The PDK used here is IHP SG13G2 with a modified .lib file: the timing, capacitance and power values were changed, while the .lef, .gds and wire RC files are unchanged. All results below are for the modified .lib, and differ from what the original PDK gives.

===== src/rtl/readout_frame_sequencer_pkg.sv =====
// readout_frame_sequencer_pkg: shared types and constants for the readout sequencer
package readout_pkg;
  localparam int LANE_W = 16;
  localparam int ADC_W = 10;
  localparam int SAMPLES_PER_WORD = 16;
  typedef logic [255:0] word_t;
  typedef enum logic [2:0] {IDLE, CHIP_RST, WAIT_CALI, CAPTURE, ERROR} seq_state_t;
endpackage


===== src/rtl/readout_frame_sequencer_if.sv =====
// readout_frame_sequencer_if: chip-side and FIFO-side signals of the sequencer
interface readout_frame_sequencer_if;
  import readout_pkg::*;
  logic chip_nrst;
  logic cali_done;
  logic mux_update;
  logic [ADC_W-1:0] adc_data;
  logic fifo_wr_en;
  word_t fifo_din;
  logic fifo_full;
  logic end_of_frame;
  modport master (output chip_nrst, fifo_wr_en, fifo_din, end_of_frame,
                  input cali_done, mux_update, adc_data, fifo_full);
  modport slave (input chip_nrst, fifo_wr_en, fifo_din, end_of_frame,
                 output cali_done, mux_update, adc_data, fifo_full);
endinterface


===== src/rtl/readout_frame_sequencer_packer.sv =====
// sample_packer: packs zero-extended ADC samples into 16-lane words
module sample_packer
  import readout_pkg::*;
(
  input  logic             clk,
  input  logic             rst,
  input  logic             load,
  input  logic             clear,
  input  logic [ADC_W-1:0] adc_data,
  output word_t            word,
  output logic             word_done
);
  localparam int CW = $clog2(SAMPLES_PER_WORD);
  logic [CW-1:0] cnt_q;
  word_t lanes_q;
  assign word_done = load && cnt_q == CW'(SAMPLES_PER_WORD - 1);
  // word already includes the sample arriving this cycle so the top can register it directly
  for (genvar k = 0; k < SAMPLES_PER_WORD; k++) begin : g_lane
    assign word[LANE_W*k +: LANE_W] = (load && cnt_q == CW'(k)) ? LANE_W'(adc_data)
                                                                  : lanes_q[LANE_W*k +: LANE_W];
  end
  // lane storage and sample counter; clear discards any partial word
  always_ff @(posedge clk) begin
    if (rst || clear) begin
      cnt_q <= '0;
      lanes_q <= '0;
    end else if (load) begin
      cnt_q <= word_done ? '0 : cnt_q + CW'(1);
      lanes_q <= word;
    end
  end
endmodule


===== src/rtl/readout_frame_sequencer.sv =====
// readout_frame_sequencer: chip reset/calibration sequencing and framed FIFO word output
module readout_frame_sequencer
  import readout_pkg::*;
#(
  parameter int WORDS_PER_FRAME = 656,
  parameter int RST_CYCLES = 16,
  parameter int CALI_TIMEOUT = 1 << 20
) (
  input  logic        sys_clk,
  input  logic        sys_rst,
  input  logic        sys_start_i,
  input  logic        stop_req_i,
  input  logic [15:0] num_frames_i,
  output logic        sys_rdy_o,
  output logic [15:0] frame_cnt_o,
  output logic        overflow_o,
  output logic        cali_err_o,
  readout_frame_sequencer_if.master bus
);
  localparam logic [2:0] ST_IDLE = IDLE;
  localparam logic [2:0] ST_CHIP_RST = CHIP_RST;
  localparam logic [2:0] ST_WAIT_CALI = WAIT_CALI;
  localparam logic [2:0] ST_CAPTURE = CAPTURE;
  localparam logic [2:0] ST_ERROR = ERROR;
  localparam int TW = $clog2((CALI_TIMEOUT > RST_CYCLES ? CALI_TIMEOUT : RST_CYCLES) + 1);
  localparam int WW = $clog2(WORDS_PER_FRAME + 1);
  logic [2:0] state_q, state_d;
  logic start_q, stop_q, overflow_q, cali_err_q, wr_en_q, eof_q;
  logic [TW-1:0] tmr_q;
  logic [WW-1:0] word_q;
  logic [15:0] nframes_q, frame_cnt_q;
  word_t din_q, word;
  logic word_done, capture, start_edge, restart, frame_end, run_done;
  assign capture = state_q == ST_CAPTURE;
  assign start_edge = sys_start_i && !start_q;
  assign restart = start_edge && (state_q == ST_IDLE || state_q == ST_ERROR);
  assign frame_end = word_done && word_q == WW'(WORDS_PER_FRAME - 1);
  assign run_done = frame_end && ((nframes_q != 16'd0 && {1'b0, frame_cnt_q} + 17'd1 == {1'b0, nframes_q})
                                  || stop_q || stop_req_i);
  sample_packer u_packer (
    .clk(sys_clk), .rst(sys_rst), .load(capture && bus.mux_update), .clear(!capture),
    .adc_data(bus.adc_data), .word(word), .word_done(word_done)
  );
  // run-level state transitions
  always_comb begin
    state_d = state_q;
    case (state_q)
      ST_IDLE, ST_ERROR: state_d = start_edge ? ST_CHIP_RST : state_q;
      ST_CHIP_RST: state_d = tmr_q == TW'(RST_CYCLES - 1) ? ST_WAIT_CALI : state_q;
      ST_WAIT_CALI: state_d = bus.cali_done ? ST_CAPTURE
                            : tmr_q == TW'(CALI_TIMEOUT - 1) ? ST_ERROR : state_q;
      ST_CAPTURE: state_d = run_done ? ST_IDLE : state_q;
      default: state_d = ST_IDLE;
    endcase
  end
  // state, timers, frame/word counters, sticky flags and the registered FIFO port
  always_ff @(posedge sys_clk) begin
    if (sys_rst) begin
      state_q <= ST_IDLE;
      start_q <= 1'b0;
      stop_q <= 1'b0;
      tmr_q <= '0;
      word_q <= '0;
      nframes_q <= '0;
      frame_cnt_q <= '0;
      overflow_q <= 1'b0;
      cali_err_q <= 1'b0;
      wr_en_q <= 1'b0;
      eof_q <= 1'b0;
      din_q <= '0;
    end else begin
      state_q <= state_d;
      start_q <= sys_start_i;
      tmr_q <= (state_d != state_q) ? '0 : tmr_q + TW'(1);
      wr_en_q <= word_done && !bus.fifo_full;
      eof_q <= frame_end;
      if (word_done && !bus.fifo_full) din_q <= word;
      if (word_done && bus.fifo_full) overflow_q <= 1'b1;
      if (word_done) word_q <= frame_end ? '0 : word_q + WW'(1);
      if (frame_end && frame_cnt_q != 16'hFFFF) frame_cnt_q <= frame_cnt_q + 16'd1;
      if (capture && stop_req_i) stop_q <= 1'b1;
      if (state_q == ST_WAIT_CALI && state_d == ST_ERROR) cali_err_q <= 1'b1;
      if (restart) begin
        stop_q <= 1'b0;
        cali_err_q <= 1'b0;
        word_q <= '0;
      end
      if (restart && state_q == ST_IDLE) begin
        nframes_q <= num_frames_i;
        frame_cnt_q <= '0;
        overflow_q <= 1'b0;
      end
    end
  end
  assign sys_rdy_o = state_q == ST_IDLE;
  assign frame_cnt_o = frame_cnt_q;
  assign overflow_o = overflow_q;
  assign cali_err_o = cali_err_q;
  assign bus.chip_nrst = state_q == ST_WAIT_CALI || state_q == ST_CAPTURE;
  assign bus.fifo_wr_en = wr_en_q;
  assign bus.fifo_din = din_q;
  assign bus.end_of_frame = eof_q;
endmodule


===== src/flat_wrapper.sv =====
// flat-port wrapper written by rule: the top's interface ports become plain ports
module readout_frame_sequencer_flat import readout_pkg::*;
#(
  parameter int WORDS_PER_FRAME = 656,
  parameter int RST_CYCLES = 16,
  parameter int CALI_TIMEOUT = 1 << 20
)
  (sys_clk, sys_rst, sys_start_i, stop_req_i, num_frames_i, sys_rdy_o, frame_cnt_o, overflow_o, cali_err_o, bus_chip_nrst, bus_fifo_wr_en, bus_fifo_din, bus_end_of_frame, bus_cali_done, bus_mux_update, bus_adc_data, bus_fifo_full);
  readout_frame_sequencer_if bus_i ();
  input  logic sys_clk;
  input  logic sys_rst;
  input  logic sys_start_i;
  input  logic stop_req_i;
  input  logic [15:0] num_frames_i;
  output logic sys_rdy_o;
  output logic [15:0] frame_cnt_o;
  output logic overflow_o;
  output logic cali_err_o;
  output wire logic [$bits(bus_i.chip_nrst)-1:0] bus_chip_nrst;
  output wire logic [$bits(bus_i.fifo_wr_en)-1:0] bus_fifo_wr_en;
  output wire logic [$bits(bus_i.fifo_din)-1:0] bus_fifo_din;
  output wire logic [$bits(bus_i.end_of_frame)-1:0] bus_end_of_frame;
  input wire logic [$bits(bus_i.cali_done)-1:0] bus_cali_done;
  input wire logic [$bits(bus_i.mux_update)-1:0] bus_mux_update;
  input wire logic [$bits(bus_i.adc_data)-1:0] bus_adc_data;
  input wire logic [$bits(bus_i.fifo_full)-1:0] bus_fifo_full;
  assign bus_chip_nrst = bus_i.chip_nrst;
  assign bus_fifo_wr_en = bus_i.fifo_wr_en;
  assign bus_fifo_din = bus_i.fifo_din;
  assign bus_end_of_frame = bus_i.end_of_frame;
  assign bus_i.cali_done = bus_cali_done;
  assign bus_i.mux_update = bus_mux_update;
  assign bus_i.adc_data = bus_adc_data;
  assign bus_i.fifo_full = bus_fifo_full;
  readout_frame_sequencer #(.WORDS_PER_FRAME(WORDS_PER_FRAME), .RST_CYCLES(RST_CYCLES), .CALI_TIMEOUT(CALI_TIMEOUT)) u_core (.sys_clk(sys_clk), .sys_rst(sys_rst), .sys_start_i(sys_start_i), .stop_req_i(stop_req_i), .num_frames_i(num_frames_i), .sys_rdy_o(sys_rdy_o), .frame_cnt_o(frame_cnt_o), .overflow_o(overflow_o), .cali_err_o(cali_err_o), .bus(bus_i));
endmodule

===== config.mk =====
export PLATFORM = ihp-sg13g2
export DESIGN_NAME = readout_frame_sequencer_flat
export DESIGN_NICKNAME = d
export VERILOG_FILES = /design/src/rtl/readout_frame_sequencer_pkg.sv /design/src/rtl/readout_frame_sequencer_if.sv /design/src/rtl/readout_frame_sequencer_packer.sv /design/src/rtl/readout_frame_sequencer.sv /design/src/flat_wrapper.sv
export SDC_FILE = /design/constraint.sdc
export NUM_CORES = 1
export LEC_CHECK = 0
export BUFFER_PORTS_ARGS = -buffer_cell sg13g2_buf_2
export CORE_ASPECT_RATIO = 0.7
export CORE_MARGIN = 25
export CORE_UTILIZATION = 35
export DETAILED_ROUTE_END_ITERATION = 6
export LIB_FILES = /design/modified/sg13g2_stdcell_typ_1p20V_25C.lib
export SLEW_MARGIN = 20
export SYNTH_ARGS = -nofsm -noshare
export SYNTH_HDL_FRONTEND = slang
export SYNTH_SLANG_ARGS = --single-unit

===== constraint.sdc =====
create_clock -name sys_clk -period 2.7 [get_ports sys_clk]
set_input_delay 0.54 -clock sys_clk [delete_from_list [all_inputs] [get_ports sys_clk]]
set_output_delay 0.54 -clock sys_clk [all_outputs]
set_load 0.005 [all_outputs]

===== ihp-sg13g2_excerpts/config.mk =====
# Some lines of ihp-sg13g2/config.mk
# The design's config.mk overrides what is set with ?=.
export DONT_USE_CELLS += \
sg13g2_lgcp_1 \
sg13g2_sighold \
sg13g2_slgcp_1 \
sg13g2_dfrbp_2
export CORE_MARGIN ?= 17.5
export PLACE_DENSITY ?= 0.65
export MIN_ROUTING_LAYER    ?= Metal2
export MAX_ROUTING_LAYER    ?= Metal5

===== ihp-sg13g2_excerpts/tech.lef =====
# Some lines of ihp-sg13g2/lef/sg13g2_tech.lef
LAYER Metal2
  TYPE ROUTING ;
  DIRECTION VERTICAL ;
  PITCH 0.48 ;
  WIDTH 0.20 ;
END Metal2
LAYER Metal3
  TYPE ROUTING ;
  DIRECTION HORIZONTAL ;
  PITCH 0.42 ;
  WIDTH 0.20 ;
END Metal3
LAYER Metal4
  TYPE ROUTING ;
  DIRECTION VERTICAL ;
  PITCH 0.48 ;
  WIDTH 0.20 ;
END Metal4
LAYER Metal5
  TYPE ROUTING ;
  DIRECTION HORIZONTAL ;
  PITCH 0.42 ;
  WIDTH 0.20 ;
END Metal5
# Some lines of ihp-sg13g2/lef/sg13g2_stdcell.lef
SITE CoreSite
  CLASS CORE ;
  SIZE 0.48 BY 3.78 ;
END CoreSite

===== ihp-sg13g2_excerpts/setRC.tcl =====
# Some lines of ihp-sg13g2/setRC.tcl
# Resistance in kohm and capacitance in pF, per um of wire. Final timing uses extracted values instead.
set_layer_rc -layer Metal2 -resistance 2.53519E-03 -capacitance 1.69121E-04
set_layer_rc -layer Metal3 -resistance 1.54329E-03 -capacitance 1.82832E-04
set_layer_rc -layer Metal4 -resistance 6.31424E-04 -capacitance 1.66454E-04
set_layer_rc -layer Metal5 -resistance 6.84051E-04 -capacitance 8.57431E-05
set_wire_rc -signal -resistance 2.07259E-03 -capacitance 1.73072E-04
set_wire_rc -clock -resistance 2.48603E-03 -capacitance 1.44812E-04

===== ihp-sg13g2_excerpts/modified/cells.lib =====
/* Modified .lib (not the original IHP SG13G2 values) */
/* An excerpt, not the whole library; the values are the modified ones that the flow read. It holds,
   for a selection of cell families, the type with the most instances after synthesis of run 1. Some
   cells of the worst setup path after layout of run 1 are included. Delay tables are given for some
   arcs of that path, cut to the rows and columns near its slews and loads. Where several tables fit
   an arc's edges, the slowest sets its delay; tables that set no delay on this path are left out.
   The other tables are samples, cut to their first index points. Everything else is left out. */
/* /design/modified/sg13g2_stdcell_typ_1p20V_25C.lib (modified) */
library (sg13g2_stdcell_typ_1p20V_25C) {
  delay_model : table_lookup;
  capacitive_load_unit (1,pf);
  leakage_power_unit : "1pW";
  time_unit : "1ns";
  voltage_unit : "1V";
  nom_voltage : 1.2;
  power_lut_template (POWER_7x7ds1) {
    variable_1 : input_transition_time;
    variable_2 : total_output_net_capacitance;
  }
  lu_table_template (TIMING_DELAY_7x7ds1) {
    variable_1 : input_net_transition;
    variable_2 : total_output_net_capacitance;
  }
  power_lut_template (passive_POWER_7x1ds1) {
    variable_1 : input_transition_time;
  }
  cell (sg13g2_a21oi_1) {
    area : 9.072;
    cell_leakage_power : 172.86;
    pin (Y) {
      direction : "output";
      function : "!((A1*A2)+B1)";
      max_capacitance : 0.3;
    }
    pin (A1) {
      direction : "input";
      capacitance : 0.00343587;
      rise_capacitance : 0.00340395;
      fall_capacitance : 0.00346779;
    }
    pin (A2) {
      direction : "input";
      capacitance : 0.00347642;
      rise_capacitance : 0.00352923;
      fall_capacitance : 0.0034236;
    }
    pin (B1) {
      direction : "input";
      capacitance : 0.00328125;
      rise_capacitance : 0.00336163;
      fall_capacitance : 0.00320088;
    }
  }
  cell (sg13g2_a221oi_1) {
    area : 14.5152;
    pin (Y) {
      direction : "output";
      function : "!((A1*A2)+(B1*B2)+C1)";
      max_capacitance : 0.3;
      timing () {
        related_pin : "A2";
        timing_sense : negative_unate;
        timing_type : combinational;
        when : "(A1 * !B1 * !B2 * !C1)";
        cell_fall (TIMING_DELAY_7x7ds1) {
          index_1 ("0.0186, 0.0966");
          index_2 ("0.001, 0.0234");
          values ( \
            "0.0518904, 0.145996", \
            "0.0830898, 0.181101" \
          );
        }
      }
    }
    pin (A1) {
      direction : "input";
      capacitance : 0.00338187;
      rise_capacitance : 0.00335302;
      fall_capacitance : 0.00341071;
    }
    pin (A2) {
      direction : "input";
      capacitance : 0.00342282;
      rise_capacitance : 0.00347787;
      fall_capacitance : 0.00336778;
    }
    pin (B1) {
      direction : "input";
      capacitance : 0.00333396;
      rise_capacitance : 0.00332448;
      fall_capacitance : 0.00334345;
    }
    pin (B2) {
      direction : "input";
      capacitance : 0.00344347;
      rise_capacitance : 0.00351718;
      fall_capacitance : 0.00336977;
    }
    pin (C1) {
      direction : "input";
      capacitance : 0.00325573;
      rise_capacitance : 0.00334404;
      fall_capacitance : 0.00316741;
    }
  }
  cell (sg13g2_and2_1) {
    area : 9.072;
    cell_leakage_power : 195.406;
    pin (X) {
      direction : "output";
      function : "(A*B)";
      max_capacitance : 0.3;
      timing () {
        related_pin : "A";
        timing_sense : positive_unate;
        timing_type : combinational;
        cell_rise (TIMING_DELAY_7x7ds1) {
          index_1 ("0.0186, 0.0966, 0.174");
          index_2 ("0.001, 0.0234");
          values ( \
            "0.104087, 0.212079", \
            "0.154625, 0.264145", \
            "0.187789, 0.298606" \
          );
        }
      }
    }
    pin (A) {
      direction : "input";
      capacitance : 0.00244086;
      rise_capacitance : 0.0024426;
      fall_capacitance : 0.00243911;
    }
    pin (B) {
      direction : "input";
      capacitance : 0.00243468;
      rise_capacitance : 0.00248592;
      fall_capacitance : 0.00238343;
    }
  }
  cell (sg13g2_buf_1) {
    area : 7.2576;
    cell_leakage_power : 206.293;
    pin (X) {
      direction : "output";
      function : "A";
      max_capacitance : 0.3;
      timing () {
        related_pin : "A";
        timing_sense : positive_unate;
        timing_type : combinational;
        cell_rise (TIMING_DELAY_7x7ds1) {
          index_1 ("0.0186, 0.0966, 0.174");
          index_2 ("0.001, 0.0234, 0.039");
          values ( \
            "0.0830005, 0.192576, 0.265348", \
            "0.138567, 0.249211, 0.322101", \
            "0.173326, 0.285201, 0.357953" \
          );
        }
      }
    }
    pin (A) {
      direction : "input";
      capacitance : 0.00205968;
      rise_capacitance : 0.00208638;
      fall_capacitance : 0.00203299;
    }
  }
  cell (sg13g2_dfrbpq_1) {
    area : 48.9888;
    cell_leakage_power : 872.982;
    pin (Q) {
      direction : "output";
      function : "IQ";
      max_capacitance : 0.3;
      timing () {
        related_pin : "CLK";
        timing_sense : non_unate;
        timing_type : rising_edge;
        cell_rise (TIMING_DELAY_7x7ds1) {
          index_1 ("0.0186, 0.0966, 0.174");
          index_2 ("0.001, 0.0234");
          values ( \
            "0.198516, 0.281376", \
            "0.246231, 0.329822", \
            "0.278831, 0.362268" \
          );
        }
      }
    }
    pin (CLK) {
      direction : "input";
      capacitance : 0.00254811;
      rise_capacitance : 0.0027318;
      fall_capacitance : 0.00233379;
      internal_power () {
        rise_power (passive_POWER_7x1ds1) {
          index_1 ("0.0186, 0.0966");
          values ( \
            "0.00662808, 0.0063963" \
          );
        }
      }
    }
    pin (D) {
      direction : "input";
      capacitance : 0.00130605;
      rise_capacitance : 0.00129677;
      fall_capacitance : 0.00131534;
    }
    pin (RESET_B) {
      direction : "input";
      capacitance : 0.00467973;
      rise_capacitance : 0.00468886;
      fall_capacitance : 0.00467211;
    }
    ff (IQ,IQN) {
      clear : "RESET_B'";
      clocked_on : "CLK";
      next_state : "D";
    }
  }
  cell (sg13g2_inv_1) {
    area : 5.4432;
    cell_leakage_power : 116.556;
    pin (Y) {
      direction : "output";
      function : "!(A)";
      max_capacitance : 0.3;
      timing () {
        related_pin : "A";
        timing_sense : negative_unate;
        timing_type : combinational;
        cell_rise (TIMING_DELAY_7x7ds1) {
          index_1 ("0.0186, 0.0966");
          index_2 ("0.001, 0.0234");
          values ( \
            "0.0187139, 0.0772562", \
            "0.0362484, 0.115915" \
          );
        }
      }
    }
    pin (A) {
      direction : "input";
      capacitance : 0.00324022;
      rise_capacitance : 0.0032987;
      fall_capacitance : 0.00318175;
    }
  }
  cell (sg13g2_mux2_1) {
    area : 18.144;
    cell_leakage_power : 645.408;
    pin (X) {
      direction : "output";
      function : "(!S*A0)+(S*A1)";
      max_capacitance : 0.3;
      timing () {
        related_pin : "A0";
        timing_sense : positive_unate;
        timing_type : combinational;
        cell_rise (TIMING_DELAY_7x7ds1) {
          index_1 ("0.0186, 0.0966");
          index_2 ("0.001, 0.0234, 0.039");
          values ( \
            "0.102647, 0.1944, 0.252074", \
            "0.148788, 0.240974, 0.298773" \
          );
        }
      }
      internal_power () {
        related_pin : "S";
        rise_power (POWER_7x7ds1) {
          index_1 ("0.0186, 0.0966, 0.174");
          index_2 ("0.001, 0.0234, 0.039");
          values ( \
            "0.00671681, 0.00699845, 0.0070188", \
            "0.00664922, 0.00691658, 0.0069598", \
            "0.00662613, 0.0068411, 0.00688668" \
          );
        }
      }
    }
    pin (A0) {
      direction : "input";
      capacitance : 0.00280836;
      rise_capacitance : 0.00285124;
      fall_capacitance : 0.00276546;
    }
    pin (A1) {
      direction : "input";
      capacitance : 0.00291346;
      rise_capacitance : 0.00295617;
      fall_capacitance : 0.00287074;
    }
    pin (S) {
      direction : "input";
      capacitance : 0.00510081;
      rise_capacitance : 0.00514756;
      fall_capacitance : 0.00505407;
    }
  }
  cell (sg13g2_nand2_1) {
    area : 7.2576;
    cell_leakage_power : 127.556;
    pin (Y) {
      direction : "output";
      function : "!(A*B)";
      max_capacitance : 0.3;
    }
    pin (A) {
      direction : "input";
      capacitance : 0.00230874;
      rise_capacitance : 0.00234211;
      fall_capacitance : 0.00227538;
    }
    pin (B) {
      direction : "input";
      capacitance : 0.0023825;
      rise_capacitance : 0.00247682;
      fall_capacitance : 0.00228816;
    }
  }
  cell (sg13g2_nand3_1) {
    area : 9.072;
    pin (Y) {
      direction : "output";
      function : "!(A*B*C)";
      max_capacitance : 0.3;
      timing () {
        related_pin : "A";
        timing_sense : negative_unate;
        timing_type : combinational;
        cell_fall (TIMING_DELAY_7x7ds1) {
          index_1 ("0.0966, 0.174");
          index_2 ("0.001, 0.0234");
          values ( \
            "0.104825, 0.327792", \
            "0.129306, 0.381017" \
          );
        }
      }
    }
    pin (A) {
      direction : "input";
      capacitance : 0.00230382;
      rise_capacitance : 0.00233259;
      fall_capacitance : 0.00227504;
    }
    pin (B) {
      direction : "input";
      capacitance : 0.00240759;
      rise_capacitance : 0.00249193;
      fall_capacitance : 0.00232326;
    }
    pin (C) {
      direction : "input";
      capacitance : 0.00238334;
      rise_capacitance : 0.0024802;
      fall_capacitance : 0.00228647;
    }
  }
  cell (sg13g2_nor2_1) {
    area : 7.2576;
    cell_leakage_power : 112.776;
    pin (Y) {
      direction : "output";
      function : "!(A+B)";
      max_capacitance : 0.3;
      internal_power () {
        related_pin : "B";
        rise_power (POWER_7x7ds1) {
          index_1 ("0.0186, 0.0966");
          index_2 ("0.001, 0.0234, 0.039");
          values ( \
            "0.00199674, 0.00237021, 0.00237245", \
            "0.00192217, 0.00214379, 0.00217554" \
          );
        }
      }
    }
    pin (A) {
      direction : "input";
      capacitance : 0.00243254;
      rise_capacitance : 0.00240974;
      fall_capacitance : 0.00245534;
    }
    pin (B) {
      direction : "input";
      capacitance : 0.00233525;
      rise_capacitance : 0.00239422;
      fall_capacitance : 0.00227627;
    }
  }
  cell (sg13g2_nor4_2) {
    area : 21.7728;
    pin (Y) {
      direction : "output";
      function : "!(A+B+C+D)";
      max_capacitance : 0.6;
      timing () {
        related_pin : "A";
        timing_sense : negative_unate;
        timing_type : combinational;
        cell_rise (TIMING_DELAY_7x7ds1) {
          index_1 ("0.0186, 0.0966");
          index_2 ("0.001, 0.0468, 0.078");
          values ( \
            "0.152349, 0.528976, 0.781577", \
            "0.187224, 0.564604, 0.818112" \
          );
        }
      }
    }
    pin (A) {
      direction : "input";
      capacitance : 0.0046071;
      rise_capacitance : 0.00455388;
      fall_capacitance : 0.00466032;
    }
    pin (B) {
      direction : "input";
      capacitance : 0.00457373;
      rise_capacitance : 0.00455985;
      fall_capacitance : 0.0045876;
    }
    pin (C) {
      direction : "input";
      capacitance : 0.00453765;
      rise_capacitance : 0.00456012;
      fall_capacitance : 0.00451518;
    }
    pin (D) {
      direction : "input";
      capacitance : 0.00442718;
      rise_capacitance : 0.00457494;
      fall_capacitance : 0.00427941;
    }
  }
  cell (sg13g2_o21ai_1) {
    area : 9.072;
    cell_leakage_power : 169.698;
    pin (Y) {
      direction : "output";
      function : "!((A1+A2)*B1)";
      max_capacitance : 0.3;
      timing () {
        related_pin : "A1";
        timing_sense : negative_unate;
        timing_type : combinational;
        cell_rise (TIMING_DELAY_7x7ds1) {
          index_1 ("0.0186, 0.0966");
          index_2 ("0.001, 0.0234");
          values ( \
            "0.116973, 0.391347", \
            "0.16686, 0.448056" \
          );
        }
      }
    }
    pin (A1) {
      direction : "input";
      capacitance : 0.00310183;
      rise_capacitance : 0.00318705;
      fall_capacitance : 0.00301661;
    }
    pin (A2) {
      direction : "input";
      capacitance : 0.00307335;
      rise_capacitance : 0.00324534;
      fall_capacitance : 0.00290137;
    }
    pin (B1) {
      direction : "input";
      capacitance : 0.00295286;
      rise_capacitance : 0.00303565;
      fall_capacitance : 0.00287007;
    }
  }
  cell (sg13g2_or2_1) {
    area : 9.072;
    cell_leakage_power : 199.917;
    pin (X) {
      direction : "output";
      function : "(A+B)";
      max_capacitance : 0.3;
    }
    pin (A) {
      direction : "input";
      capacitance : 0.00232062;
      rise_capacitance : 0.00231174;
      fall_capacitance : 0.0023295;
    }
    pin (B) {
      direction : "input";
      capacitance : 0.00215929;
      rise_capacitance : 0.00220802;
      fall_capacitance : 0.00211055;
    }
  }
  cell (sg13g2_or2_2) {
    area : 10.8864;
    pin (X) {
      direction : "output";
      function : "(A+B)";
      max_capacitance : 0.6;
      timing () {
        related_pin : "B";
        timing_sense : positive_unate;
        timing_type : combinational;
        cell_fall (TIMING_DELAY_7x7ds1) {
          index_1 ("0.0186, 0.0966, 0.174");
          index_2 ("0.001, 0.0468");
          values ( \
            "0.177052, 0.298814", \
            "0.230266, 0.352408", \
            "0.273598, 0.397933" \
          );
        }
      }
    }
    pin (A) {
      direction : "input";
      capacitance : 0.00230872;
      rise_capacitance : 0.00229771;
      fall_capacitance : 0.00231975;
    }
    pin (B) {
      direction : "input";
      capacitance : 0.00214661;
      rise_capacitance : 0.00219587;
      fall_capacitance : 0.00209735;
    }
  }
  cell (sg13g2_tiehi) {
    area : 7.2576;
    cell_leakage_power : 167.23;
    pin (L_HI) {
      direction : "output";
      function : "1";
    }
  }
  cell (sg13g2_xnor2_1) {
    area : 14.5152;
    cell_leakage_power : 379.796;
    pin (Y) {
      direction : "output";
      function : "!(A^B)";
      max_capacitance : 0.3;
      timing () {
        related_pin : "A";
        timing_sense : non_unate;
        timing_type : combinational;
        cell_rise (TIMING_DELAY_7x7ds1) {
          index_1 ("0.0186, 0.0966");
          index_2 ("0.001, 0.0234, 0.039");
          values ( \
            "0.0603797, 0.206921, 0.306745", \
            "0.090951, 0.242627, 0.342856" \
          );
        }
      }
    }
    pin (A) {
      direction : "input";
      capacitance : 0.00522826;
      rise_capacitance : 0.00525913;
      fall_capacitance : 0.0051974;
    }
    pin (B) {
      direction : "input";
      capacitance : 0.00473213;
      rise_capacitance : 0.00475194;
      fall_capacitance : 0.00471232;
    }
  }
}

# results with the modified .lib
# Use of the excerpt's cells after synthesis of run 1
[synth_cells_by_type]
columns = ["cell_type", "count", "area_um2"]
rows = [
  ["dfrbpq_1", 572, 28021.6],
  ["nor2_1", 353, 2561.9],
  ["nand2_1", 266, 1930.5],
  ["a21oi_1", 246, 2231.7],
  ["and2_1", 175, 1587.6],
  ["buf_1", 148, 1074.1],
  ["mux2_1", 141, 2558.3],
  ["inv_1", 106, 577.0],
  ["o21ai_1", 99, 898.1],
  ["nand3_1", 38, 344.7],
  ["xnor2_1", 29, 420.9],
  ["nor4_2", 9, 196.0],
  ["or2_1", 7, 63.5],
  ["a221oi_1", 2, 29.0],
  ["or2_2", 1, 10.9],
  ["tiehi", 1, 7.3],
  ["other types (22)", 407, 4938.6],
  ["all cells", 2600, 47451.9],
]

# Slew, load and delay along the final worst setup path of run 1
# Loads are pin plus wire capacitance. Wire resistance can move a delay away from a plain table lookup.
[layout_path_start]
path_type = "reg2reg"
launch_clk_at_ns = 0.5862
[layout_arcs]
columns = ["cell_type", "pins", "edges", "wire_delay_in_ns", "input_slew_ns", "load_pF", "cell_delay_ns"]
rows = [
  ["dfrbpq_1", "CLK -> Q", "rise -> rise", 0.0000, 0.0413, 0.0200, 0.2826],
  ["nand3_1", "A -> Y", "rise -> fall", 0.0002, 0.1122, 0.0042, 0.1428],
  ["buf_2", "A -> X", "fall -> fall", 0.0000, 0.1103, 0.0265, 0.2280],
  ["nor4_2", "A -> Y", "fall -> rise", 0.0004, 0.0903, 0.0137, 0.2892],
  ["buf_2", "A -> X", "rise -> rise", 0.0002, 0.2770, 0.0059, 0.2488],
  ["and2_1", "A -> X", "rise -> rise", 0.0000, 0.0593, 0.0066, 0.1575],
  ["a221oi_1", "A2 -> Y", "rise -> fall", 0.0001, 0.0650, 0.0056, 0.0901],
  ["or2_2", "B -> X", "fall -> fall", 0.0001, 0.0793, 0.0132, 0.2510],
  ["nor4_2", "C -> Y", "fall -> rise", 0.0002, 0.0730, 0.0112, 0.2322],
  ["buf_8", "A -> X", "rise -> rise", 0.0001, 0.2465, 0.0362, 0.2496],
  ["buf_1", "A -> X", "rise -> rise", 0.0003, 0.0675, 0.0170, 0.1964],
  ["nor4_2", "B -> Y", "rise -> fall", 0.0002, 0.1292, 0.0019, 0.0956],
]
[layout_path_end]
arrival_time_ns = 3.0520
required_ns = 3.1330
slack_ns = 0.0810

# results with the modified .lib
==> impl_metrics.json, run 1 <==
{
  "violations": "max-fanout violations",
  "dr_total_vias": 19210,
  "grt_setup_unrepaired": "yes",
  "place.gp.congestion": 0.5234,
  "cp_common_cell": "nor4_2",
  "finalCriticalPeriod_ns": 2.619,
  "ys_seq_elements": 572,
  "crit_chain": "nand3_1 -> buf_2 -> nor4_2 -> buf_2 -> and2_1 -> a221oi_1 -> or2_2 -> nor4_2 -> buf_8 -> buf_1 -> nor4_2",
  "drv_slew": 0,
  "cp_slowest_stage_delay_ns": 0.29,
  "setup_ws_ns": 0.08105,
  "use_metal4_pct": 0.03336,
  "r2r_slack_ns": 0.08,
  "crit_path_start": "u_core.frame_cnt_o[0]$_SDFFE_PP0P_",
  "antenna_left": 0,
  "diodes": 0,
  "ys_warn_count": 1,
  "ir_worst_vdd_mv": 4.563,
  "end_kind": "flop",
  "clk_latency_ns": 0.63,
  "overflow": 0,
  "clockBufferDepth": 3,
  "nFillCells": 7968,
  "antenna_found_initial": 0,
  "slew_headroom_pct": 73.90,
  "power.leakage_nw": 13530,
  "start_util_pct": 35.29,
  "die_area_mm2": 0.1755,
  "criticalPathCategory": "flop to flop",
  "grt_usage_pct": 7.549,
  "grt_pass1_vias": 20980,
  "syn-instance-count": 2600,
  "post-route-period-util_pct": 97.00,
  "cp_max_fo": 5,
  "finalSetupViolCount": 0,
  "cp-start-kind": "flop",
  "cts_made_buffers": 89,
  "syn_avg_cell_area_um2": 18.25,
  "final_common_cell": "tiehi",
  "yosysTopAreaCell": "dfrbpq_1",
  "routed_wl_mm": 103.6,
  "tns_ns": 0,
  "max_freq_mhz": 381.8,
  "portBuffers": 310,
  "fp.dieW_um": 490.1,
  "grt_util_metal3_pct": 13.72,
  "core_mm2": 0.1345,
  "drt_iter0_markers": 699,
  "status": "finished with violations",
  "tightest_slew_ns": 0.6544,
  "tap-cell-count": 0,
  "ys.flop_type": "dfrbpq_1",
  "row_count": 81,
  "area_delta_synth_final_pct": 26.65,
  "final_cell_mix": "tiehi, dfrbpq_1, buf_2",
  "io_pins": 311,
  "hold_viol": 0,
  "dp_cells": 3571,
  "synth_area_mm2": 0.04745,
  "cts_sinks": 572,
  "metal2_usage_pct": 16.69,
  "wl_per_cell_um": 28.05,
  "hpwlAfterDp_mm": 81.97,
  "netlist_top_cells_area": "dfrbpq_1, nor2_1, mux2_1, a21oi_1, nand2_1",
  "drive_above_1_share_pct": 16.27,
  "grt_max_degree": 17,
  "tritoncts": "built",
  "min_from": "sys_start_i",
  "globalRoute.busiestLayer": "Metal2",
  "hold_path.class": "input pin to flop",
  "r2r-start": "u_core.frame_cnt_o[0]$_SDFFE_PP0P_",
  "drv_fanout": 1,
  "arrival_ns": 3.05,
  "dp_slack_ns": -0.1683,
  "clock_skew_ns": 0.04442,
  "drc": 0,
  "post_drt_via_cell_ratio": 5.200,
  "grt_pass1_wl_mm": 153.2,
  "synth_cell_types": 38,
  "synth_top_area_share_pct": 59.05,
  "cts-htree-levels": 4,
  "drt-pass1-iter-count": 4,
  "crit_slowest_cell": "nor4_2",
  "crit_required_ns": 3.13,
  "cts_root_buf": "buf_16",
  "max_cap_viol_count": 0,
  "path_clk_slew_ns": 0.04,
  "finalNonFillerCells": 3694,
  "final_nets": 3720,
  "yosysSeqAreaShare_pct": 59.05,
  "power_density_mw_per_mm2": 232.4,
  "die_h_um": 358.1
}
-- worst max-delay path: cells and delay by family, from the launching register on --
| kind | cells | cell delay (ns) |
|---|---|---|
| AO/OA/AOI/OAI | 1 | 0.09 |
| buffers and inverters | 4 | 0.93 |
| flip-flops | 1 | 0.28 |
| AND/OR/NAND/NOR | 6 | 1.17 |
-- kinds of logic after synthesis --
group / after synthesis / synth area share [%]
and+or+nand+nor: 1088 / 19.28
other: 1 / 0.01529
muxes: 141 / 5.391
AOI/OAI and AO/OA: 362 / 7.043
DFF: 572 / 59.05
buffers and inverters: 379 / 7.471
xor gates and xnor gates: 57 / 1.744
-- through the flow --
| stage | hold WS (ns) | instance area [µm²] | util (%) | power (mW) |
|---|---|---|---|---|
| 2_1_floorplan | 0.3185 | 51600 | - | 7.168 |
| 3_3_place_gp | 0.3285 | 55100 | 40.97 | 7.289 |
| 3_5_place_dp | 0.3343 | 55110 | 40.98 | 7.290 |
| 4_1_cts | 0.08426 | 59530 | 44.27 | 14.06 |
| 5_1_grt | 0.07045 | 60100 | 44.69 | 14.45 |
| 6_report | 0.1809 | 60100 | 44.69 | 13.97 |
-- sequential cells by signal, summed over array words and instances, names as in the netlist, 3 cells and up --
register,count
u_core.word_q,10
u_core.nframes_q,16
u_core.frame_cnt_o,16
u_core.u_packer.cnt_q,4
u_core.u_packer.lanes_q,240
u_core.state_q,3
u_core.bus.fifo_din,256
u_core.tmr_q,21
-- routing by layer --
metal   routed length (µm)  up-vias
Metal1                   -    10520
Metal2               51770     8585
Metal3               51060      100
Metal4                 779        0
Metal5                   0        -
-- report_power, final --
part	switching [mW]	total (mW)	internal (mW)
clock	2.48	6.75	4.26
sequential	0.00974	6.87	6.86
combinational	0.263	0.341	0.0777
total	2.76	14.0	11.2
-- synthesized netlist by cell type, types with 22 or more instances --
| cell | number |
|---|---|
| o21ai_1 | 99 |
| nor3_1 | 154 |
| nand2_1 | 266 |
| buf_1 | 148 |
| a21oi_1 | 246 |
| xor2_1 | 28 |
| mux2_1 | 141 |
| inv_1 | 106 |
| buf_8 | 30 |
| nor3_2 | 22 |
| and2_1 | 175 |
| nor2_1 | 353 |
| buf_2 | 58 |
| xnor2_1 | 29 |
| buf_4 | 33 |
| nand3_1 | 38 |
| dfrbpq_1 | 572 |
-- area by class of cell --
cell class | count | area (µm²) | share of cell area, %
clock buffer | 97 | 4400 | 7.321
clock inverter | 1 | 10.89 | 0.01811
inverter | 106 | 577.0 | 0.9601
multi-input combinational | 1648 | 15990 | 26.61
sequential | 572 | 28030 | 46.65
tie | 572 | 4151 | 6.908
timing repair buffer | 698 | 6929 | 11.53
-- final timing paths --
kind | to | cells past startpoint
setup / recovery | u_core.tmr_q[3]$_SDFF_PP0_ | 11
hold / removal | u_core.start_q$_SDFF_PP0_ | 2
setup reg to reg | u_core.tmr_q[3]$_SDFF_PP0_ | 11
hold reg to reg | u_core.u_packer.lanes_q[149]$_SDFFE_PP0P_ | 2
-- what timing repair did --
| action | CTS | global route |
|---|---|---|
| gates resized for setup | 2 | 63 |
| pin swaps | 1 | 23 |
| gates cloned | 0 | 0 |
| setup buffers | 1 | 25 |
| endpoints found under the setup margin | 14 | 185 |
| hold buffers | 0 | 0 |
(Power assumes the default switching activity.)
==> run 2, diff against run 1 <==
- CORE_UTILIZATION: 35 -> 29
# results with the modified .lib
==> run 2 against run 1 <==
  * The flow still finishes with violations (max-fanout violations)
  * Register-to-register slack hardly changed
  * Utilization is 7.2 points lower
  * Flip-flop and latch count stayed put
  * Sequential share of layout area is 0.58 points lower
==> impl_metrics.json, run 2 (synthesis gave the netlist of run 1 again) <==
{
  "status": "finished with violations",
  "violations": "max-fanout violations",
  "max_freq_mhz": 383.9,
  "start_util_pct": 29.21,
  "place.gp.congestion": 0.5291,
  "dr_total_vias": 19240,
  "hold_path.class": "input pin to flop",
  "slew_headroom_pct": 77.47,
  "tns_ns": 0,
  "final_common_cell": "tiehi",
  "cts_made_buffers": 89,
  "final_cell_mix": "tiehi, dfrbpq_1, buf_2",
  "crit_chain": "nand3b_1 -> buf_8 -> or2_1 -> nor3_2 -> nand3_1 -> buf_8 -> buf_16 -> mux2_1 -> nor2_2 -> nor3_2",
  "crit_required_ns": 3.12,
  "finalCriticalPeriod_ns": 2.605,
  "grt_pass1_vias": 20940,
  "cts_sinks": 572,
  "cts.hold.buffers_added": 0,
  "cts-htree-levels": 4,
  "power.leakage_nw": 18470,
  "setup_ws_ns": 0.09486,
  "power_density_mw_per_mm2": 229.7,
  "dp_slack_ns": -0.4004,
  "criticalPathCategory": "flop to flop",
  "die_h_um": 388.4,
  "grt_max_degree": 17,
  "hold_viol": 0,
  "post-route-period-util_pct": 96.49,
  "cp_slowest_stage_delay_ns": 0.36,
  "drv_fanout": 1,
  "clockBufferDepth": 3,
  "overflow": 0,
  "post_drt_via_cell_ratio": 5.167,
  "final_nets": 3750,
  "cp.buffers_inverters": 3,
  "final_util_pct": 37.45,
  "routed-wl-metal3_mm": 52.83,
  "drt-pass1-iter-count": 5,
  "row_count": 89,
  "tap-cell-count": 0,
  "antenna_left": 0,
  "max_cap_viol_count": 0,
  "drt-metal2-wl_mm": 51.60,
  "routed_wl_mm": 105.0,
  "largest_reg_flops": 256,
  "area_delta_synth_final_pct": 28.20,
  "route.metal4.wl_um": 616,
  "tightest_slew_ns": 0.5649,
  "finalSetupViolCount": 0,
  "timing.hold.ws_ns": 0.1589,
  "die_area_mm2": 0.2072,
  "cts_root_buf": "buf_16",
  "clock_skew_ns": 0.03513,
  "crit_slowest_cell": "nand3_1",
  "ir_worst_vdd_mv": 5.502,
  "portBuffers": 310,
  "drive_above_1_share_pct": 17.86,
  "cp-start-kind": "flop",
  "antenna_found_initial": 0,
  "drv_slew": 0,
  "fp.dieW_um": 533.5,
  "path_clk_slew_ns": 0.04,
  "clk_latency_ns": 0.63,
  "grt_usage_pct": 6.435,
  "drc": 0,
  "wl_per_cell_um": 28.21,
  "end_kind": "flop",
  "drt_iter0_markers": 810,
  "nFillCells": 10110,
  "grt_pass1_wl_mm": 154.0,
  "arrival_ns": 3.03,
  "tritoncts": "built",
  "cp_max_fo": 6,
  "hpwlAfterDp_mm": 82.82,
  "path_delay_family": "simple AND/OR/NAND/NOR gates",
  "diodes": 0,
  "grt_setup_unrepaired": "yes",
  "io_pins": 311,
  "core_mm2": 0.1625
}
==> run 2: cell count changes in the layout (fill, tap and decap cells not counted), sizes merged <==
cell | before | now
buf | 795 | 825
==> run 2: layout make-up <==
cell class | instances | area [µm²] | share of cell area, %
clock inverters | 1 | 10.89 | 0.01790
flip-flops and latches | 572 | 28030 | 46.07
repair buffers | 728 | 7466 | 12.27
inverters | 106 | 577.0 | 0.9485
tie cells | 572 | 4151 | 6.824
multi-input cells | 1648 | 16200 | 26.63
clock buffers | 97 | 4400 | 7.233
==> run 2: path summary, 6_finish.rpt <==
check                                       startpoint                                   endpoint  slack (ns)  cells after the start
max                       u_core.state_q[2]$_SDFF_PP0_      u_core.bus.fifo_din[149]$_SDFFE_PP0P_        0.09                     10
min                                        sys_start_i                  u_core.start_q$_SDFF_PP0_        0.16                      2
max reg2reg               u_core.state_q[2]$_SDFF_PP0_      u_core.bus.fifo_din[149]$_SDFFE_PP0P_        0.09                     10
min reg2reg  u_core.u_packer.lanes_q[113]$_SDFFE_PP0P_  u_core.u_packer.lanes_q[113]$_SDFFE_PP0P_        0.35                      2
==> run 2: per-stage QoR <==
step / power (mW) / area (µm²) / instances
floorplan: 7.168 / 51600 / 3171
CTS: 14.06 / 59780 / 3684
detailed placement: 7.297 / 55260 / 3577
global placement: 7.295 / 55230 / 3573
finish: 13.98 / 60830 / 3724
global route: 14.44 / 60830 / 3724
==> run 2: report_power, final <==
part	switching [mW]	internal, mW
registers	0.00984	6.86
logic	0.261	0.0779
clock network	2.49	4.26
total	2.76	11.2
==> run 2: metal layers <==
layer / global-route usage [%] / vias up / part of all wire (%)
Metal1: - / 10580 / -
Metal2: 13.88 / 8548 / 49
Metal3: 11.99 / 117 / 50
Metal4: 0 / 0 / 0.59
Metal5: 0 / - / 0
==> run 2: timing repair <==
| action | 4_1_cts | 5_1_grt |
|---|---|---|
| endpoints found under the setup margin | 139 | 259 |
| setup buffers | 9 | 41 |
| resized for setup | 7 | 128 |
| pin swaps | 5 | 21 |
==> run 3, diff against run 2 <==
- CORE_UTILIZATION: 29 -> 58
- PLACE_DENSITY: unset -> 0.93
# results with the modified .lib
==> run 3 against run 2 <==
  * The run still ends with max-fanout violations unresolved
  * Final cell count down 1.1%
  * First-iteration DRC count is 60% higher
  * Clock-buffer cell count stayed put
  * Flip-flop and latch count unchanged
  * Clock skew decreased by 0.019 ns
  * Utilization up 37 points
  * Hold slack improved by 0.038 ns
  * Wire length grew 2.9%
  * Setup slack worse by 0.033 ns
  * Critical endpoint is now u_core.bus.fifo_din[184]$_SDFFE_PP0P_
  * Largest cell class unchanged
  * Largest power group unchanged
  * Highest routed layer is now Metal5
==> impl_metrics.json, run 3 (synthesis gave the netlist of run 1 again) <==
{
  "cts-htree-levels": 4,
  "status": "finished with violations",
  "grt_max_degree": 17,
  "end_kind": "flop",
  "power_switching_mw": 2.737,
  "grt_setup_unrepaired": "yes",
  "largest_reg_flops": 256,
  "hold_path.class": "input pin to flop",
  "drc": 0,
  "finalCriticalPeriod_ns": 2.638,
  "cp_max_fo": 8,
  "globalRoute.busiestLayer": "Metal2",
  "power_density_mw_per_mm2": 233.0,
  "min_from": "sys_start_i",
  "violations": "max-fanout violations",
  "core_mm2": 0.07998,
  "crit_required_ns": 3.05,
  "power_mw": 13.93,
  "cts_made_buffers": 89,
  "clock_skew_ns": 0.01572,
  "max_cap_viol_count": 0,
  "cts_sinks": 572,
  "drive_above_1_share_pct": 16.24,
  "cts.hold.buffers_added": 0,
  "clk_latency_ns": 0.58,
  "tap-cell-count": 0,
  "p_comb_share_pct": 2.4,
  "use_metal4_pct": 0.7577,
  "final_common_cell": "tiehi",
  "area_delta_synth_final_pct": 25.96,
  "start_util_pct": 59.33,
  "portBuffers": 310,
  "grt_usage_pct": 11.85,
  "dr_total_vias": 21260,
  "antenna_left": 0,
  "final_cell_mix": "tiehi, dfrbpq_1, buf_2",
  "arrival_ns": 2.99,
  "min_to": "u_core.start_q$_SDFF_PP0_",
  "finalSetupViolCount": 0,
  "final_util_pct": 74.73,
  "tritoncts": "built",
  "power.leakage_nw": 4157,
  "ir_worst_vdd_mv": 6.685,
  "io_pins": 311,
  "metal2_usage_pct": 31.07,
  "grt_pass1_vias": 21520,
  "cp-start-kind": "flop",
  "r2r_cells": 9,
  "antenna_found_initial": 0,
  "hpwlAfterDp_mm": 78.68,
  "r2r_end": "u_core.bus.fifo_din[184]$_SDFFE_PP0P_",
  "row_count": 62,
  "slew_headroom_pct": 66.88,
  "tns_ns": 0,
  "pwr-share-seq_pct": 49.4,
  "max_freq_mhz": 379.0,
  "criticalPathCategory": "flop to flop",
  "p_sw_share_pct": 19.66,
  "post-route-period-util_pct": 97.71,
  "r2r-start": "u_core.state_q[0]$_SDFF_PP0_",
  "overflow": 0,
  "path_clk_slew_ns": 0.04,
  "drv_fanout": 1,
  "drt_iter0_markers": 1292,
  "power_frac_clock_pct": 48.2,
  "hold_viol": 0,
  "intPower_mw": 11.18,
  "clockBufferDepth": 3,
  "r2r_slack_ns": 0.06,
  "die_h_um": 289.3,
  "tightest_slew_ns": 0.8306,
  "grt_util_metal3_pct": 17.04,
  "grt_pass1_wl_mm": 159.1,
  "cts_root_buf": "buf_16",
  "whs_path_depth": 2,
  "diodes": 0,
  "post_drt_via_cell_ratio": 5.774,
  "final_nets": 3708,
  "wl_per_cell_um": 29.35,
  "drt-pass1-iter-count": 5,
  "die_area_mm2": 0.1134,
  "fp.dieW_um": 391.9,
  "routed_wl_mm": 108.1,
  "drv_slew": 0,
  "place.gp.congestion": 0.5102
}
-- run 3: cell types whose count changed in the layout (fill, tap and decap cells not counted), moves of 12 or more --
| cell | delta |
|---|---|
| nor2_1 | +28 |
| nor2_2 | -28 |
| buf_8 | -23 |
| nor3_1 | +19 |
| nor3_2 | -19 |
| buf_1 | -12 |
-- run 3: layer usage --
layer / vias up / wire length [µm]
Metal1: 10490 / -
Metal2: 9902 / 59460
Metal3: 860 / 41990
Metal4: 4 / 6569
Metal5: - / 41
-- run 3: how the worst max path moves through the flow --
stage                                  startpoint                               endpoint  slack [ns]  depth (start not counted)
6_report             u_core.state_q[0]$_SDFF_PP0_  u_core.bus.fifo_din[184]$_SDFFE_PP0P_        0.06                          9
5_1_grt        u_core.frame_cnt_o[3]$_SDFFE_PP0P_             u_core.tmr_q[3]$_SDFF_PP0_       -0.08                         11
4_1_cts              u_core.state_q[0]$_SDFF_PP0_  u_core.bus.fifo_din[106]$_SDFFE_PP0P_        0.01                         10
3_5_place_dp         u_core.state_q[0]$_SDFF_PP0_   u_core.bus.fifo_din[83]$_SDFFE_PP0P_       -0.18                          8
3_3_place_gp         u_core.state_q[0]$_SDFF_PP0_   u_core.bus.fifo_din[85]$_SDFFE_PP0P_       -0.02                          8
2_1_floorplan                      bus_mux_update    u_core.frame_cnt_o[10]$_SDFFE_PP0P_        0.19                         12
-- run 3: cell type report --
class                           instances  area, µm²
Multi-Input combinational cell       1648      16020
Timing Repair Buffer                  686       6581
Clock inverter                          1      10.89
Clock buffer                           97       4400
Sequential cell                       572      28030
Fill cell                            3091      20210
Inverter                              106      577.0
Tie cell                              572       4151
-- run 3: power groups by stage --
stage               Clock (mW)  Sequential (mW)  Combinational [mW]
finish                    6.71             6.87               0.337
global route              7.02             6.87               0.377
CTS                       6.72             6.87               0.305
detailed placement           0             6.97               0.300
global placement             0             6.97               0.294
floorplan                    0             6.96               0.204
-- run 3: timing repair --
action,CTS,global route
pin swaps,5,15
setup buffers,6,17
endpoints found under the setup margin,105,317
resized for setup,11,90
-- run 3: per-stage QoR --
stage               area [µm²]  hold slack [ns]  setup WS, ns  cells
floorplan                51600           0.3185        0.1941   3171
global placement         54720           0.3286      -0.02183   3560
detailed placement       54720           0.3357       -0.1799   3561
CTS                      59210           0.1415       0.01288   3665
global route             59770           0.1361      -0.07767   3682
finish                   59770           0.1973       0.06179   3682
-- run 3: worst max-delay path: stages (launching register included) --
cell	delay [ns]
dfrbpq_2	0.26
nand3b_1	0.30
or2_2	0.39
nor3_2	0.23
nand3_1	0.28
buf_8	0.26
buf_1	0.20
mux2_1	0.22
nor2_1	0.07
nor3_1	0.21
